Note: the PDK is modified. The flow below ran on IHP SG13G2 with a modified .lib file, in which the cells' delays, pin capacitances and power were randomly rescaled. The results are therefore not those of the original IHP SG13G2. The other PDK files (.lef, .gds, wire RC) are unchanged.

### config.mk
export PLATFORM = ihp-sg13g2
export DESIGN_NAME = lsu_byte_seq
export DESIGN_NICKNAME = d
export VERILOG_FILES = /design/src/rtl/lsu_byte_seq.sv
export SDC_FILE = /design/constraint.sdc
export NUM_CORES = 1
export LEC_CHECK = 0
export BUFFER_PORTS_ARGS = -buffer_cell sg13g2_buf_2
export CAP_MARGIN = 20
export CORE_ASPECT_RATIO = 0.75
export CORE_MARGIN = 20
export CORE_UTILIZATION = 47
export DETAILED_ROUTE_END_ITERATION = 6
export LIB_FILES = /design/modified/sg13g2_stdcell_typ_1p20V_25C.lib
export PLACE_DENSITY = 0.72
export SYNTH_ARGS = -nofsm -noshare
export SYNTH_HDL_FRONTEND = slang
export SYNTH_SLANG_ARGS = --single-unit
### constraint.sdc
create_clock -name clk -period 2.1 [get_ports clk]
set_clock_uncertainty 0.2 [all_clocks]
set_input_delay 0.42 -clock clk [delete_from_list [all_inputs] [get_ports clk]]
set_output_delay 0.42 -clock clk [all_outputs]
set_load 0.05 [all_outputs]
### src/rtl/lsu_byte_seq.sv
// ---------------------------------------------------------------------------
// lsu_byte_seq
//
// Load/store initiator for a byte-wide data memory. Takes one byte, halfword
// or word access from the execute stage over a valid/ready handshake, breaks
// it into single-byte memory cycles (little-endian, lowest address first) and
// returns one response. Loads are sign- or zero-extended to XLEN.
//
// Parameters
//   AWIDTH : memory byte-address width (must match the memory instance)
//   XLEN   : request address/data width (32 or wider)
//
// Ports
//   clk, rst            : clock, synchronous active-high reset
//   req_valid/req_ready : request handshake
//   req_we              : 1 = store, 0 = load
//   req_size            : 00 byte, 01 halfword, 10 word, 11 illegal
//   req_unsigned        : zero-extend loads when 1
//   req_addr            : byte address, only [AWIDTH-1:0] used
//   req_wdata           : right-aligned store data
//   rsp_valid           : one-cycle response pulse
//   rsp_rdata           : extended load data, 0 for stores and errors
//   rsp_err             : 1 = illegal size
//   mem_addr/mem_wdata/mem_wen : byte memory request
//   mem_rdata           : byte memory read data (combinational on mem_addr)
// ---------------------------------------------------------------------------
module lsu_byte_seq #(
   parameter int AWIDTH = 8,
   parameter int XLEN   = 32
) (
   input  logic              clk,
   input  logic              rst,
   input  logic              req_valid,
   output logic              req_ready,
   input  logic              req_we,
   input  logic [1:0]        req_size,
   input  logic              req_unsigned,
   input  logic [XLEN-1:0]   req_addr,
   input  logic [XLEN-1:0]   req_wdata,
   output logic              rsp_valid,
   output logic [XLEN-1:0]   rsp_rdata,
   output logic              rsp_err,
   output logic [AWIDTH-1:0] mem_addr,
   output logic [7:0]        mem_wdata,
   output logic              mem_wen,
   input  logic [7:0]        mem_rdata
);

   typedef enum logic [1:0] {
      S_IDLE   = 2'd0,
      S_ACCESS = 2'd1,
      S_RESP   = 2'd2
   } state_t;

   state_t            r_state;
   logic              r_ready;
   logic              r_rsp_valid;
   logic              r_rsp_err;
   logic [XLEN-1:0]   r_rsp_rdata;

   // Fields latched at acceptance; request inputs are ignored after that.
   logic              r_we;
   logic [1:0]        r_size;
   logic              r_uns;
   logic [AWIDTH-1:0] r_addr;
   logic [31:0]       r_wdata;
   logic [31:0]       r_buf;
   logic [1:0]        r_beat;

   logic              w_access;
   logic              w_last;
   logic [31:0]       w_buf_next;
   logic              w_unused;

   // Address bits above AWIDTH-1 are deliberately dropped.
   assign w_unused = ^req_addr;

   // Index of the final beat for the latched size (size 11 never reaches ACCESS).
   function automatic logic [1:0] f_last_beat(input logic [1:0] size);
      case (size)
         2'b00:   f_last_beat = 2'd0;
         2'b01:   f_last_beat = 2'd1;
         default: f_last_beat = 2'd3;
      endcase
   endfunction

   // Extend the assembled little-endian buffer to XLEN; the sign bit is the
   // top bit of the accessed width.
   function automatic logic [XLEN-1:0] f_extend(input logic [31:0] b,
                                                input logic [1:0]  size,
                                                input logic        uns);
      logic signed [7:0]  sb;
      logic signed [15:0] sh;
      logic signed [31:0] sw;
      sb = b[7:0];
      sh = b[15:0];
      sw = b;
      case (size)
         2'b00: begin
            if (uns) f_extend = XLEN'(b[7:0]);
            else     f_extend = XLEN'(sb);
         end
         2'b01: begin
            if (uns) f_extend = XLEN'(b[15:0]);
            else     f_extend = XLEN'(sh);
         end
         default: begin
            if (uns) f_extend = XLEN'(b);
            else     f_extend = XLEN'(sw);
         end
      endcase
   endfunction

   assign w_access = (r_state == S_ACCESS);
   assign w_last   = (r_beat == f_last_beat(r_size));

   // Buffer as it will look once the current beat's read byte is merged, so
   // the response can be formed on the same edge as the last capture.
   always_comb begin
      w_buf_next = r_buf;
      w_buf_next[{r_beat, 3'b000} +: 8] = mem_rdata;
   end

   // Memory side is decoded from registered state only; everything is forced
   // to zero during reset so no partial store beat can land.
   assign mem_addr  = (w_access && !rst) ? (r_addr + AWIDTH'(r_beat)) : '0;
   assign mem_wen   = w_access & r_we & ~rst;
   assign mem_wdata = (w_access && r_we && !rst) ? r_wdata[{r_beat, 3'b000} +: 8] : 8'h00;

   assign req_ready = r_ready & ~rst;
   assign rsp_valid = r_rsp_valid & ~rst;
   assign rsp_err   = r_rsp_err & ~rst;
   assign rsp_rdata = rst ? '0 : r_rsp_rdata;

   always_ff @(posedge clk) begin
      if (rst) begin
         r_state     <= S_IDLE;
         r_ready     <= 1'b0;
         r_rsp_valid <= 1'b0;
         r_rsp_err   <= 1'b0;
         r_rsp_rdata <= '0;
         r_beat      <= 2'd0;
      end else begin
         case (r_state)
            S_IDLE: begin
               r_rsp_valid <= 1'b0;
               r_rsp_err   <= 1'b0;
               r_rsp_rdata <= '0;
               if (req_valid && r_ready) begin
                  r_we    <= req_we;
                  r_size  <= req_size;
                  r_uns   <= req_unsigned;
                  r_addr  <= req_addr[AWIDTH-1:0];
                  r_wdata <= req_wdata[31:0];
                  r_beat  <= 2'd0;
                  r_ready <= 1'b0;
                  if (req_size == 2'b11) begin
                     // Illegal size: respond immediately, touch no memory.
                     r_state     <= S_RESP;
                     r_rsp_valid <= 1'b1;
                     r_rsp_err   <= 1'b1;
                  end else begin
                     r_state <= S_ACCESS;
                  end
               end else begin
                  r_ready <= 1'b1;
               end
            end
            S_ACCESS: begin
               r_buf <= w_buf_next;
               if (w_last) begin
                  r_state     <= S_RESP;
                  r_rsp_valid <= 1'b1;
                  r_rsp_rdata <= r_we ? '0 : f_extend(w_buf_next, r_size, r_uns);
               end else begin
                  r_beat <= r_beat + 2'd1;
               end
            end
            S_RESP: begin
               r_state     <= S_IDLE;
               r_rsp_valid <= 1'b0;
               r_rsp_err   <= 1'b0;
               r_rsp_rdata <= '0;
               r_ready     <= 1'b1;
            end
            default: begin
               r_state <= S_IDLE;
               r_ready <= 1'b0;
            end
         endcase
      end
   end

endmodule

### ihp-sg13g2_excerpts/config.mk
# Some lines of ihp-sg13g2/config.mk
# A value set with ?= is a default, which the design's own settings replace.
export DONT_USE_CELLS += \
sg13g2_lgcp_1 \
sg13g2_sighold \
sg13g2_slgcp_1 \
sg13g2_dfrbp_2
export IO_PLACER_V ?= Metal2
export IO_PLACER_H ?= Metal3
export CORE_MARGIN ?= 17.5
export PLACE_DENSITY ?= 0.65
export MIN_ROUTING_LAYER    ?= Metal2
export MAX_ROUTING_LAYER    ?= Metal5
### ihp-sg13g2_excerpts/tech.lef
# Some lines of ihp-sg13g2/lef/sg13g2_tech.lef
LAYER Metal1
  TYPE ROUTING ;
  DIRECTION HORIZONTAL ;
  PITCH 0.42 ;
  WIDTH 0.16 ;
END Metal1
LAYER Metal2
  TYPE ROUTING ;
  DIRECTION VERTICAL ;
  PITCH 0.48 ;
  WIDTH 0.20 ;
END Metal2
LAYER Metal3
  TYPE ROUTING ;
  DIRECTION HORIZONTAL ;
  PITCH 0.42 ;
  WIDTH 0.20 ;
END Metal3
LAYER Metal4
  TYPE ROUTING ;
  DIRECTION VERTICAL ;
  PITCH 0.48 ;
  WIDTH 0.20 ;
END Metal4
LAYER Metal5
  TYPE ROUTING ;
  DIRECTION HORIZONTAL ;
  PITCH 0.42 ;
  WIDTH 0.20 ;
END Metal5
# Some lines of ihp-sg13g2/lef/sg13g2_stdcell.lef
SITE CoreSite
  CLASS CORE ;
  SIZE 0.48 BY 3.78 ;
END CoreSite
### ihp-sg13g2_excerpts/setRC.tcl
# Some lines of ihp-sg13g2/setRC.tcl
# Resistance in kohm and capacitance in pF, per um of wire. Final timing uses extracted values instead.
set_layer_rc -layer Metal2 -resistance 2.53519E-03 -capacitance 1.69121E-04
set_layer_rc -layer Metal3 -resistance 1.54329E-03 -capacitance 1.82832E-04
set_layer_rc -layer Metal4 -resistance 6.31424E-04 -capacitance 1.66454E-04
set_layer_rc -layer Metal5 -resistance 6.84051E-04 -capacitance 8.57431E-05
set_wire_rc -signal -resistance 2.07259E-03 -capacitance 1.73072E-04
set_wire_rc -clock -resistance 2.48603E-03 -capacitance 1.44812E-04
### ihp-sg13g2_excerpts/modified/cells.lib
/* Modified .lib (not the original IHP SG13G2 values) */
/* Excerpt of the modified library that the flow read. It holds, for a selection of cell families,
   the type with the most total area after synthesis. Some cells of the worst setup path after
   layout are included. Some of that path's arcs have their delay table, with only the index points
   near the path's slews and loads. The other tables are samples, cut to their first index points.
   Everything else is left out. */
/* /design/modified/sg13g2_stdcell_typ_1p20V_25C.lib (modified) */
library (sg13g2_stdcell_typ_1p20V_25C) {
  delay_model : table_lookup;
  capacitive_load_unit (1,pf);
  leakage_power_unit : "1pW";
  time_unit : "1ns";
  voltage_unit : "1V";
  input_threshold_pct_fall : 50;
  input_threshold_pct_rise : 50;
  nom_voltage : 1.2;
  output_threshold_pct_fall : 50;
  output_threshold_pct_rise : 50;
  slew_lower_threshold_pct_fall : 20;
  slew_lower_threshold_pct_rise : 20;
  slew_upper_threshold_pct_fall : 80;
  slew_upper_threshold_pct_rise : 80;
  power_lut_template (POWER_7x7ds1) {
    variable_1 : input_transition_time;
    variable_2 : total_output_net_capacitance;
  }
  lu_table_template (TIMING_DELAY_7x7ds1) {
    variable_1 : input_net_transition;
    variable_2 : total_output_net_capacitance;
  }
  power_lut_template (passive_POWER_7x1ds1) {
    variable_1 : input_transition_time;
  }
  cell (sg13g2_a22oi_1) {
    area : 10.8486;
    cell_leakage_power : 93.0396;
    pin (Y) {
      direction : "output";
      function : "!((A1*A2)+(B1*B2))";
      max_capacitance : 0.3;
      timing () {
        related_pin : "A1";
        timing_sense : negative_unate;
        timing_type : combinational;
        cell_rise (TIMING_DELAY_7x7ds1) {
          index_1 ("0.0186, 0.0966, 0.174");
          index_2 ("0.001, 0.0234, 0.039");
          values ( \
            "0.0448825, 0.154006, 0.228865", \
            "0.0680832, 0.18165, 0.256819", \
            "0.0818799, 0.204661, 0.280501" \
          );
        }
      }
    }
    pin (A1) {
      direction : "input";
      capacitance : 0.00350708;
    }
    pin (A2) {
      direction : "input";
      capacitance : 0.00349813;
    }
    pin (B1) {
      direction : "input";
      capacitance : 0.00343279;
    }
    pin (B2) {
      direction : "input";
      capacitance : 0.00340739;
    }
  }
  cell (sg13g2_and2_1) {
    area : 9.072;
    cell_leakage_power : 156.875;
    pin (X) {
      direction : "output";
      function : "(A*B)";
      max_capacitance : 0.3;
    }
    pin (A) {
      direction : "input";
      capacitance : 0.00277139;
    }
    pin (B) {
      direction : "input";
      capacitance : 0.00276437;
    }
  }
  cell (sg13g2_and2_2) {
    area : 10.8864;
    pin (X) {
      direction : "output";
      function : "(A*B)";
      max_capacitance : 0.6;
      timing () {
        related_pin : "A";
        timing_sense : positive_unate;
        timing_type : combinational;
        cell_rise (TIMING_DELAY_7x7ds1) {
          index_1 ("0.0186, 0.0966");
          index_2 ("0.001, 0.0468");
          values ( \
            "0.0952136, 0.185492", \
            "0.137393, 0.228648" \
          );
        }
      }
    }
    pin (A) {
      direction : "input";
      capacitance : 0.00276712;
    }
    pin (B) {
      direction : "input";
      capacitance : 0.00278301;
    }
  }
  cell (sg13g2_buf_8) {
    area : 23.5872;
    cell_leakage_power : 519.518;
    pin (X) {
      direction : "output";
      function : "A";
      max_capacitance : 2.4;
      timing () {
        related_pin : "A";
        timing_sense : positive_unate;
        timing_type : combinational;
        cell_rise (TIMING_DELAY_7x7ds1) {
          index_1 ("0.0186, 0.0966");
          index_2 ("0.001, 0.1872, 0.312");
          values ( \
            "0.0804534, 0.185344, 0.248512", \
            "0.134897, 0.241481, 0.304435" \
          );
        }
      }
    }
    pin (A) {
      direction : "input";
      capacitance : 0.00830881;
    }
  }
  cell (sg13g2_dfrbpq_1) {
    area : 48.9888;
    cell_leakage_power : 377.782;
    pin (Q) {
      direction : "output";
      function : "IQ";
      max_capacitance : 0.3;
    }
    pin (CLK) {
      direction : "input";
      capacitance : 0.00312974;
      internal_power () {
        rise_power (passive_POWER_7x1ds1) {
          index_1 ("0.0186, 0.0966");
          values ( \
            "0.0107154, 0.0103407" \
          );
        }
      }
    }
    pin (D) {
      direction : "input";
      capacitance : 0.00160417;
    }
    pin (RESET_B) {
      direction : "input";
      capacitance : 0.00574793;
    }
    ff (IQ,IQN) {
      clear : "RESET_B'";
      clocked_on : "CLK";
      next_state : "D";
    }
  }
  cell (sg13g2_dfrbpq_2) {
    area : 50.8032;
    pin (Q) {
      direction : "output";
      function : "IQ";
      max_capacitance : 0.6;
      timing () {
        related_pin : "CLK";
        timing_sense : non_unate;
        timing_type : rising_edge;
        cell_fall (TIMING_DELAY_7x7ds1) {
          index_1 ("0.0186, 0.0966, 0.174");
          index_2 ("0.001, 0.0468");
          values ( \
            "0.158456, 0.217711", \
            "0.194154, 0.25334", \
            "0.218204, 0.277385" \
          );
        }
      }
    }
    pin (CLK) {
      direction : "input";
      capacitance : 0.00314034;
    }
    pin (D) {
      direction : "input";
      capacitance : 0.00160831;
    }
    pin (RESET_B) {
      direction : "input";
      capacitance : 0.00579771;
    }
    ff (IQ,IQN) {
      clear : "RESET_B'";
      clocked_on : "CLK";
      next_state : "D";
    }
  }
  cell (sg13g2_inv_1) {
    area : 5.4432;
    cell_leakage_power : 75.6038;
    pin (Y) {
      direction : "output";
      function : "!(A)";
      max_capacitance : 0.3;
      timing () {
        related_pin : "A";
        timing_sense : negative_unate;
        timing_type : combinational;
        cell_rise (TIMING_DELAY_7x7ds1) {
          index_1 ("0.0186, 0.0966");
          index_2 ("0.001, 0.0234, 0.039");
          values ( \
            "0.0220042, 0.0908397, 0.137107", \
            "0.0426217, 0.136296, 0.184406" \
          );
        }
      }
    }
    pin (A) {
      direction : "input";
      capacitance : 0.00381371;
    }
  }
  cell (sg13g2_mux2_1) {
    area : 18.144;
    cell_leakage_power : 167.511;
    pin (X) {
      direction : "output";
      function : "(!S*A0)+(S*A1)";
      max_capacitance : 0.3;
      timing () {
        related_pin : "A0";
        timing_sense : positive_unate;
        timing_type : combinational;
        cell_rise (TIMING_DELAY_7x7ds1) {
          index_1 ("0.0186, 0.0966, 0.174");
          index_2 ("0.001, 0.0234");
          values ( \
            "0.0816506, 0.154637", \
            "0.118354, 0.191684", \
            "0.14333, 0.217583" \
          );
        }
      }
      internal_power () {
        related_pin : "S";
        rise_power (POWER_7x7ds1) {
          index_1 ("0.0186, 0.0966, 0.174");
          index_2 ("0.001, 0.0234");
          values ( \
            "0.00825986, 0.00860621", \
            "0.00817674, 0.00850552", \
            "0.00814835, 0.0084127" \
          );
        }
      }
    }
    pin (A0) {
      direction : "input";
      capacitance : 0.00375374;
    }
    pin (A1) {
      direction : "input";
      capacitance : 0.00389422;
    }
    pin (S) {
      direction : "input";
      capacitance : 0.00681792;
    }
  }
  cell (sg13g2_nand2_1) {
    area : 7.2576;
    cell_leakage_power : 52.8096;
    pin (Y) {
      direction : "output";
      function : "!(A*B)";
      max_capacitance : 0.3;
    }
    pin (A) {
      direction : "input";
      capacitance : 0.00291479;
    }
    pin (B) {
      direction : "input";
      capacitance : 0.0030079;
    }
  }
  cell (sg13g2_nand2b_2) {
    area : 14.5152;
    pin (Y) {
      direction : "output";
      function : "!(!A_N*B)";
      max_capacitance : 0.6;
      timing () {
        related_pin : "A_N";
        timing_sense : positive_unate;
        timing_type : combinational;
        cell_fall (TIMING_DELAY_7x7ds1) {
          index_1 ("0.0186, 0.0966");
          index_2 ("0.001, 0.0468");
          values ( \
            "0.112004, 0.25035", \
            "0.162775, 0.301419" \
          );
        }
      }
    }
    pin (A_N) {
      direction : "input";
      capacitance : 0.00222168;
    }
    pin (B) {
      direction : "input";
      capacitance : 0.00567182;
    }
  }
  cell (sg13g2_nor2_2) {
    area : 10.8864;
    pin (Y) {
      direction : "output";
      function : "!(A+B)";
      max_capacitance : 0.3;
      timing () {
        related_pin : "B";
        timing_sense : negative_unate;
        timing_type : combinational;
        cell_rise (TIMING_DELAY_7x7ds1) {
          index_1 ("0.0186, 0.0966");
          index_2 ("0.001, 0.0234, 0.039");
          values ( \
            "0.0264018, 0.0844196, 0.123229", \
            "0.0438472, 0.113256, 0.152936" \
          );
        }
      }
    }
    pin (A) {
      direction : "input";
      capacitance : 0.00539709;
    }
    pin (B) {
      direction : "input";
      capacitance : 0.00521202;
    }
  }
  cell (sg13g2_nor2b_1) {
    area : 9.072;
    cell_leakage_power : 110.719;
    pin (Y) {
      direction : "output";
      function : "!(A+!B_N)";
      max_capacitance : 0.3;
      internal_power () {
        related_pin : "B_N";
        rise_power (POWER_7x7ds1) {
          index_1 ("0.0186, 0.0966");
          index_2 ("0.001, 0.0234, 0.039");
          values ( \
            "0.00401657, 0.00417054, 0.00415955", \
            "0.00392486, 0.00412194, 0.00420818" \
          );
        }
      }
    }
    pin (A) {
      direction : "input";
      capacitance : 0.00271884;
    }
    pin (B_N) {
      direction : "input";
      capacitance : 0.00210731;
    }
  }
  cell (sg13g2_o21ai_1) {
    area : 9.072;
    cell_leakage_power : 168.431;
    pin (Y) {
      direction : "output";
      function : "!((A1+A2)*B1)";
      max_capacitance : 0.3;
      timing () {
        related_pin : "A1";
        timing_sense : negative_unate;
        timing_type : combinational;
        cell_rise (TIMING_DELAY_7x7ds1) {
          index_1 ("0.0186, 0.0966, 0.174");
          index_2 ("0.001, 0.0234");
          values ( \
            "0.0915729, 0.306369", \
            "0.130627, 0.350764", \
            "0.156021, 0.388758" \
          );
        }
      }
    }
    pin (A1) {
      direction : "input";
      capacitance : 0.00316926;
    }
    pin (A2) {
      direction : "input";
      capacitance : 0.00314016;
    }
    pin (B1) {
      direction : "input";
      capacitance : 0.00301705;
    }
  }
  cell (sg13g2_or3_1) {
    area : 12.7008;
    cell_leakage_power : 163.377;
    pin (X) {
      direction : "output";
      function : "(A+B+C)";
      max_capacitance : 0.3;
      timing () {
        related_pin : "A";
        timing_sense : positive_unate;
        timing_type : combinational;
        cell_rise (TIMING_DELAY_7x7ds1) {
          index_1 ("0.0186, 0.0966");
          index_2 ("0.001, 0.0234");
          values ( \
            "0.0910245, 0.186398", \
            "0.148673, 0.244603" \
          );
        }
      }
    }
    pin (A) {
      direction : "input";
      capacitance : 0.00358004;
    }
    pin (B) {
      direction : "input";
      capacitance : 0.00348813;
    }
    pin (C) {
      direction : "input";
      capacitance : 0.00331625;
    }
  }
  cell (sg13g2_tiehi) {
    area : 7.2576;
    cell_leakage_power : 45.2916;
    pin (L_HI) {
      direction : "output";
      function : "1";
    }
  }
  cell (sg13g2_xnor2_1) {
    area : 14.5152;
    cell_leakage_power : 153.866;
    pin (Y) {
      direction : "output";
      function : "!(A^B)";
      max_capacitance : 0.3;
      timing () {
        related_pin : "A";
        timing_sense : non_unate;
        timing_type : combinational;
        cell_rise (TIMING_DELAY_7x7ds1) {
          index_1 ("0.0186, 0.0966, 0.174");
          index_2 ("0.001, 0.0234, 0.039");
          values ( \
            "0.0527642, 0.180823, 0.268057", \
            "0.0794797, 0.212026, 0.299613", \
            "0.0960758, 0.238976, 0.32732" \
          );
        }
      }
    }
    pin (A) {
      direction : "input";
      capacitance : 0.00567801;
    }
    pin (B) {
      direction : "input";
      capacitance : 0.00513919;
    }
  }
}
(results with the modified .lib)
### Word-level counts from Yosys, hierarchy flattened

Cells that the tools add are included.

* $add $sub $neg: 3
* equal/unequal tests: 8
* shift-type cells: 3
* muxes and demuxes: 25
* bitwise logic cells: 6
* reduce and logical (&&, ||, !) cells: 18

Operator list (count)
* 2-to-1 mux 32 bit: 5
* case mux 32 bit (2 select lines): 2
* bitwise mux 32 bit: 1
* variable shift 8 x 7 -> 32 bit, first input constant: 1
* indexed part select 32 x 6 -> 8 bit: 1
* indexed part select 8 x 7 -> 32 bit: 1
* 2-to-1 mux 8 bit: 2
* case mux 2 bit (2 select lines): 3
* 2-to-1 mux 2 bit: 5
* adder 8 x 2 -> 8 bit: 1
* AND reduction 2 bit: 4
* negator 5 -> 7 bit: 1
* case mux 1 bit (3 select lines): 2
* AND reduction 3 bit: 2
* nonzero test 2 bit: 3
* AND 1 bit: 5
* equality test 2 x 1 -> 1 bit, second input constant: 2
* equality test 2 bit, second input constant: 2
* logical AND 1 bit: 4
* zero test 2 bit: 2
* 2-to-1 mux 1 bit: 4
* != test 2 bit, second input constant: 2
* nonzero test 3 bit: 1
* adder 2 x 1 -> 2 bit, second input constant: 1
* 6 further kinds: 6

* register bits: 115
* output and inout bits: 52

### Longest topological paths before layout

* depth in word-level cells: 8
* mapped depth: 9

### Worst setup path before layout

No wires, ideal clock.

* path kind: input to output
* start: input rst
* end: output mem_addr[7]
* data arrival time: 1.423 ns
* data required time: 1.480 ns
* path slack: 0.057 ns
* cell stages on the path: 5
* path through: buf_4 -> or2_1 -> buf_2 -> or4_1 -> o21ai_1

* word-level cells in the longest chain between the ends: 3

Ends and longest elaborated chain
* from (decl): line 32 `input logic rst,`
* zero test 1 bit: line 126 `assign mem_addr = (w_access && !rst) ? (r_addr + AWIDTH'(r_beat)) : '0;`
* logical AND 1 bit: line 126
* 2-to-1 mux 8 bit: line 126
* to (decl): line 43 `output logic [AWIDTH-1:0] mem_addr,`

Every way passes these cells.

### Worst setup path after layout

* start: register r_state[1]
* end: output mem_wdata[1]

* word-level cells in the longest chain between the ends: 4

Ends and longest elaborated chain
* from (decl): line 55 `state_t r_state;`
* from (signal assigned): line 137 `r_state <= S_IDLE;`
* from (signal assigned): line 159 `r_state <= S_RESP;`
* from (signal assigned): line 163 `r_state <= S_ACCESS;`
* equality test 2 x 1 -> 1 bit: line 114 `assign w_access = (r_state == S_ACCESS);`
* logical AND 1 bit (2 in a row): line 128 `assign mem_wdata = (w_access && r_we && !rst) ? r_wdata[{r_beat, 3'b000} +: 8] : 8'h00;`
* 2-to-1 mux 8 bit: line 128
* to (decl): line 44 `output logic [7:0] mem_wdata,`

Every way passes these cells.

### The excerpt's cells in the synthesized netlist

Cells by type
* dfrbpq_1: count 107, total area 5241.8 µm²
* mux2_1: count 87, total area 1578.5 µm²
* nor2b_1: count 37, total area 335.7 µm²
* buf_8: count 12, total area 283.0 µm²
* a22oi_1: count 25, total area 271.2 µm²
* nand2_1: count 27, total area 196.0 µm²
* and2_1: count 21, total area 190.5 µm²
* o21ai_1: count 19, total area 172.4 µm²
* xnor2_1: count 6, total area 87.1 µm²
* inv_1: count 7, total area 38.1 µm²
* or3_1: count 3, total area 38.1 µm²
* nand2b_2: count 1, total area 14.5 µm²
* nor2_2: count 1, total area 10.9 µm²
* tiehi: count 1, total area 7.3 µm²
* types not in the excerpt (22): count 108, total area 1380.8 µm²
* all cells: count 462, total area 9845.8 µm²

### Slew, load and delay along the final worst setup path

Loads are pin plus wire capacitance. Wire resistance can move a delay away from a plain table lookup.

* path kind: register to output
* launch clock arrival: 0.4394 ns

Arcs
* dfrbpq_2: timing arc CLK -> Q, transitions rise -> fall, input wire delay 0.0000 ns, input slew 0.0478 ns, fanout 2, output load 0.0098 pF, cell delay 0.1831 ns, output arrival 0.6225 ns
* nand2b_2: timing arc A_N -> Y, transitions fall -> fall, input wire delay 0.0001 ns, input slew 0.0273 ns, fanout 3, output load 0.0099 pF, cell delay 0.1446 ns, output arrival 0.7672 ns
* buf_1: timing arc A -> X, transitions fall -> fall, input wire delay 0.0001 ns, input slew 0.0663 ns, fanout 1, output load 0.0064 pF, cell delay 0.1240 ns, output arrival 0.8913 ns
* nor2_2: timing arc B -> Y, transitions fall -> rise, input wire delay 0.0001 ns, input slew 0.0435 ns, fanout 3, output load 0.0193 pF, cell delay 0.0822 ns, output arrival 0.9736 ns
* and2_2: timing arc A -> X, transitions rise -> rise, input wire delay 0.0002 ns, input slew 0.0826 ns, fanout 2, output load 0.0228 pF, cell delay 0.1731 ns, output arrival 1.1469 ns
* buf_8: timing arc A -> X, transitions rise -> rise, input wire delay 0.0002 ns, input slew 0.0733 ns, fanout 5, output load 0.0248 pF, cell delay 0.1321 ns, output arrival 1.2792 ns
* and2_1: timing arc A -> X, transitions rise -> rise, input wire delay 0.0004 ns, input slew 0.0399 ns, fanout 1, output load 0.0134 pF, cell delay 0.1314 ns, output arrival 1.4110 ns
* buf_8: timing arc A -> X, transitions rise -> rise, input wire delay 0.0002 ns, input slew 0.0760 ns, fanout 1, output load 0.0591 pF, cell delay 0.1527 ns, output arrival 1.5639 ns

* data arrival time: 1.5658 ns
* data required time: 1.4800 ns
* path slack: -0.0858 ns

(results with the modified .lib)
==> run_results.csv <==
group,metric,value,unit
outcome,status,"finished with violations",
outcome,violations,"fanout limit, setup timing",
critical_path,worstSetupPathType,"reg2out",
die,num_rows,32,
place,globalplace.congestion,0.525,
global_route,antenna_found_initial,0,
timing,fin_crit_sh,1.04,
synthesis,ys_seq_area_frac,0.532,
clock_network,h-tree-depth,4,
critical_path,worst-r2r-cell-count,7,
global_route,grt_pass1_vias,4338,
timing,tightest_slew,334,ps
die,io_pins,131,
critical_path,crit_chain,"nand2b_2 -> buf_1 -> nor2_2 -> and2_2 -> buf_8 -> and2_1 -> buf_8",
run,drv_cap,0,
die,start_util,0.489,
synthesis,syn_area_per_cell,21.3,um2
global_route,grt_pass1_wl,29500,um
critical_path,cp_common_cell,"buf_8",
synthesis,synth_top_area_share,0.532,
timing,finalSetupViolations,12,
global_route,track_usage,0.0767,
timing,slew_headroom,0.867,
synthesis,synthFlopType,"dfrbpq_1",
drt,wl_per_cell,25.8,um
critical_path,cp_max_fo,5,
synthesis,yosysWarnings,1,
layout,nets,832,
synthesis,synthesis.area,9850,um2
drt,wirelength,19500,um
critical_path,worst-path-stages,7,
drt,num_vias,3998,
drt,remaining_drc_errors,0,
timing,drv_slew,0,
drt,wl_metal2,11000,um
critical_path,path_buf_inv,3,
critical_path,worstSetupEndpointType,"primary output",
critical_path,max_stage_delay,180,ps
timing,drv_fanout,1,
clock_network,clk_pin_slew_worst_paths,50,ps
worst_hold_path,whs_path_depth,3,
place,port_buffers,106,
die,taps,0,
place,place_area,11400,um2
power,internal_power,4.43,mW
clock_network,cts_buffers,17,
drt,dr.pass1.iters,4,
critical_path,start_kind,"flip-flop",
clock_network,cts.sinks,107,
synthesis,synth_commonest_cells,"dfrbpq_1, mux2_1, nor2b_1",
worst_hold_path,min_path_type,"in2reg",
synthesis,synthTopCellsByArea,"dfrbpq_1, mux2_1, nor2b_1",
clock_network,root_buffer,"buf_8",
critical_path,slowest_stage,"dfrbpq_2",
layout,syn_to_final_growth,35.2,%
power,pwr-share-seq,0.595,
power,switching_power,1.05,mW
place,dp.final_hpwl,14900,um
timing,finalWorstSetupSlack,-85.8,ps
power,powerDensity,412,nW/um2
drt,wl_metal3,8330,um
power,switching_share,0.191,
global_route,grt_max_degree,17,
timing,hold_violations,0,
layout,diodes,0,
power,power.leakage,421,nW
die,core_region_area,20100,um2
critical_path,r2r_slack,160,ps
die,die_w,207,um
timing,post-route-min-period,2190,ps
drt,antenna_violating_nets_post_route,0,
clock_network,clockBufferDepth,2,
power,finalPower,5.48,mW
synthesis,syn_inst,462,
synthesis,synth_most_common_cell,"dfrbpq_1",
timing,hold_ws,7.18,ps
drt,via_per_inst,5.29,
critical_path,critPathRequiredTime,1480,ps
timing,fmax,457,MHz
synthesis,ys_types,36,
critical_path,worstPathArrival,1570,ps
synthesis,synth_area_leader_cell,"dfrbpq_1",
clock_network,cts_tree,"done",
layout,drive_above_1_share,0.254,
power,p_comb_frac,0.109,
drt,initialDrtViolationCount,140,
die,die-area,34200,um2
clock_network,clock_latency,440,ps
power,clock_power_share,0.296,
layout,post-route-cell-area,13300,um2
die,die_h,165,um
timing,rsz0062_at_grt,"yes",
synthesis,synth_seq_cells,107,
global_route,overflow,0,
drt,wl_metal4,236,um
power,ir_drop,0.00748,V
critical_path,crit_family,"simple AND/OR/NAND/NOR gates",
[routing by layer]
layer / part of all wire / global-route usage / vias to the layer above
Metal5: 0 / 0 / -
Metal4: 0.012 / 0 / 0
Metal3: 0.43 / 0.122 / 43
Metal2: 0.56 / 0.193 / 1783
Metal1: - / - / 2172
[per-stage QoR]
stage | instances | worst slack [ps] | util | TNS (ps)
2_1_floorplan | 568 | 56.9 | - | 0
3_3_place_gp | 680 | 0.377 | 0.567 | 0
3_5_place_dp | 680 | -16.2 | 0.567 | -19.6
4_1_cts | 744 | -102 | 0.647 | -300
5_1_grt | 756 | -198 | 0.661 | -2370
6_report | 756 | -85.8 | 0.661 | -723
[area by class of cell]
class	count	area, um2
clock buffer	22	822
sequential	107	5260
fill	913	6830
tie	107	777
multi-input combinational	299	3900
inverter	7	38.1
timing repair buffer	214	2520
[worst register-to-register path: stages, from the launching register on]
cell and delay, ps:
dfrbpq_2 180, buf_1 150, nand2b_1 190, nor4_1 280, buf_1 250, buf_1 320, nand2_1 160, o21ai_1 90
[timing repair]
item,in CTS,in global routing
setup buffers,13,9
resized for setup,38,27
hold buffers,29,5
endpoints found under the hold margin,29,5
pin swaps,5,11
endpoints found under the setup margin,17,37
[cell families after synthesis]
family	count (synthesis)	synth area share
AND/OR/NAND/NOR	139	0.130
flip-flops	107	0.532
buffers and inverters	55	0.0741
multiplexers	95	0.191
XOR/XNOR	6	0.00885
other	1	0.000737
AO/OA/AOI/OAI	59	0.0622
[final timing paths]
kind	startpoint	endpoint
max	r_state[1]	mem_wdata[1]
min	req_addr[2]	r_addr[2]
min reg2reg	r_buf[21]	r_buf[21]
max reg2reg	r_state[1]	r_addr[7]
[power groups by stage]
stage / Clock [mW] / Sequential, mW / Combinational (mW)
6_report: 1.62 / 3.26 / 0.597
3_5_place_dp: 0 / 3.30 / 0.520
2_1_floorplan: 0 / 3.24 / 0.438
5_1_grt: 1.72 / 3.29 / 0.657
4_1_cts: 1.66 / 3.26 / 0.569
3_3_place_gp: 0 / 3.28 / 0.499
[sequential cells by signal, indices dropped and copies added (netlist names), 2 cells and up]
signal	flops
r_addr	8
r_buf	24
r_size	2
r_state	2
r_wdata	32
r_beat	2
r_rsp_rdata	32
[placed cells by master, fill, tap and decap left out, types with 2 or more instances in the layout]
cell type,n
and3_1,2
dlygate4sd3_1,34
nor4_1,3
inv_1,7
tiehi,107
or3_1,3
and2_1,19
a21oi_2,3
a22oi_1,25
buf_4,13
buf_8,26
nand4_1,3
buf_16,16
nor3_1,5
and2_2,2
dfrbpq_1,99
mux4_1,8
nor2_1,6
nand2_2,10
nor2_2,5
buf_2,105
a221oi_1,2
a21oi_1,4
nand2b_1,5
o21ai_1,19
a21o_1,6
dfrbpq_2,8
nand3b_1,2
mux2_1,87
buf_1,42
nand2_1,27
xnor2_1,6
nor2b_1,37
nand3_1,2
or2_1,3
Power figures use the tool's default switching activity.
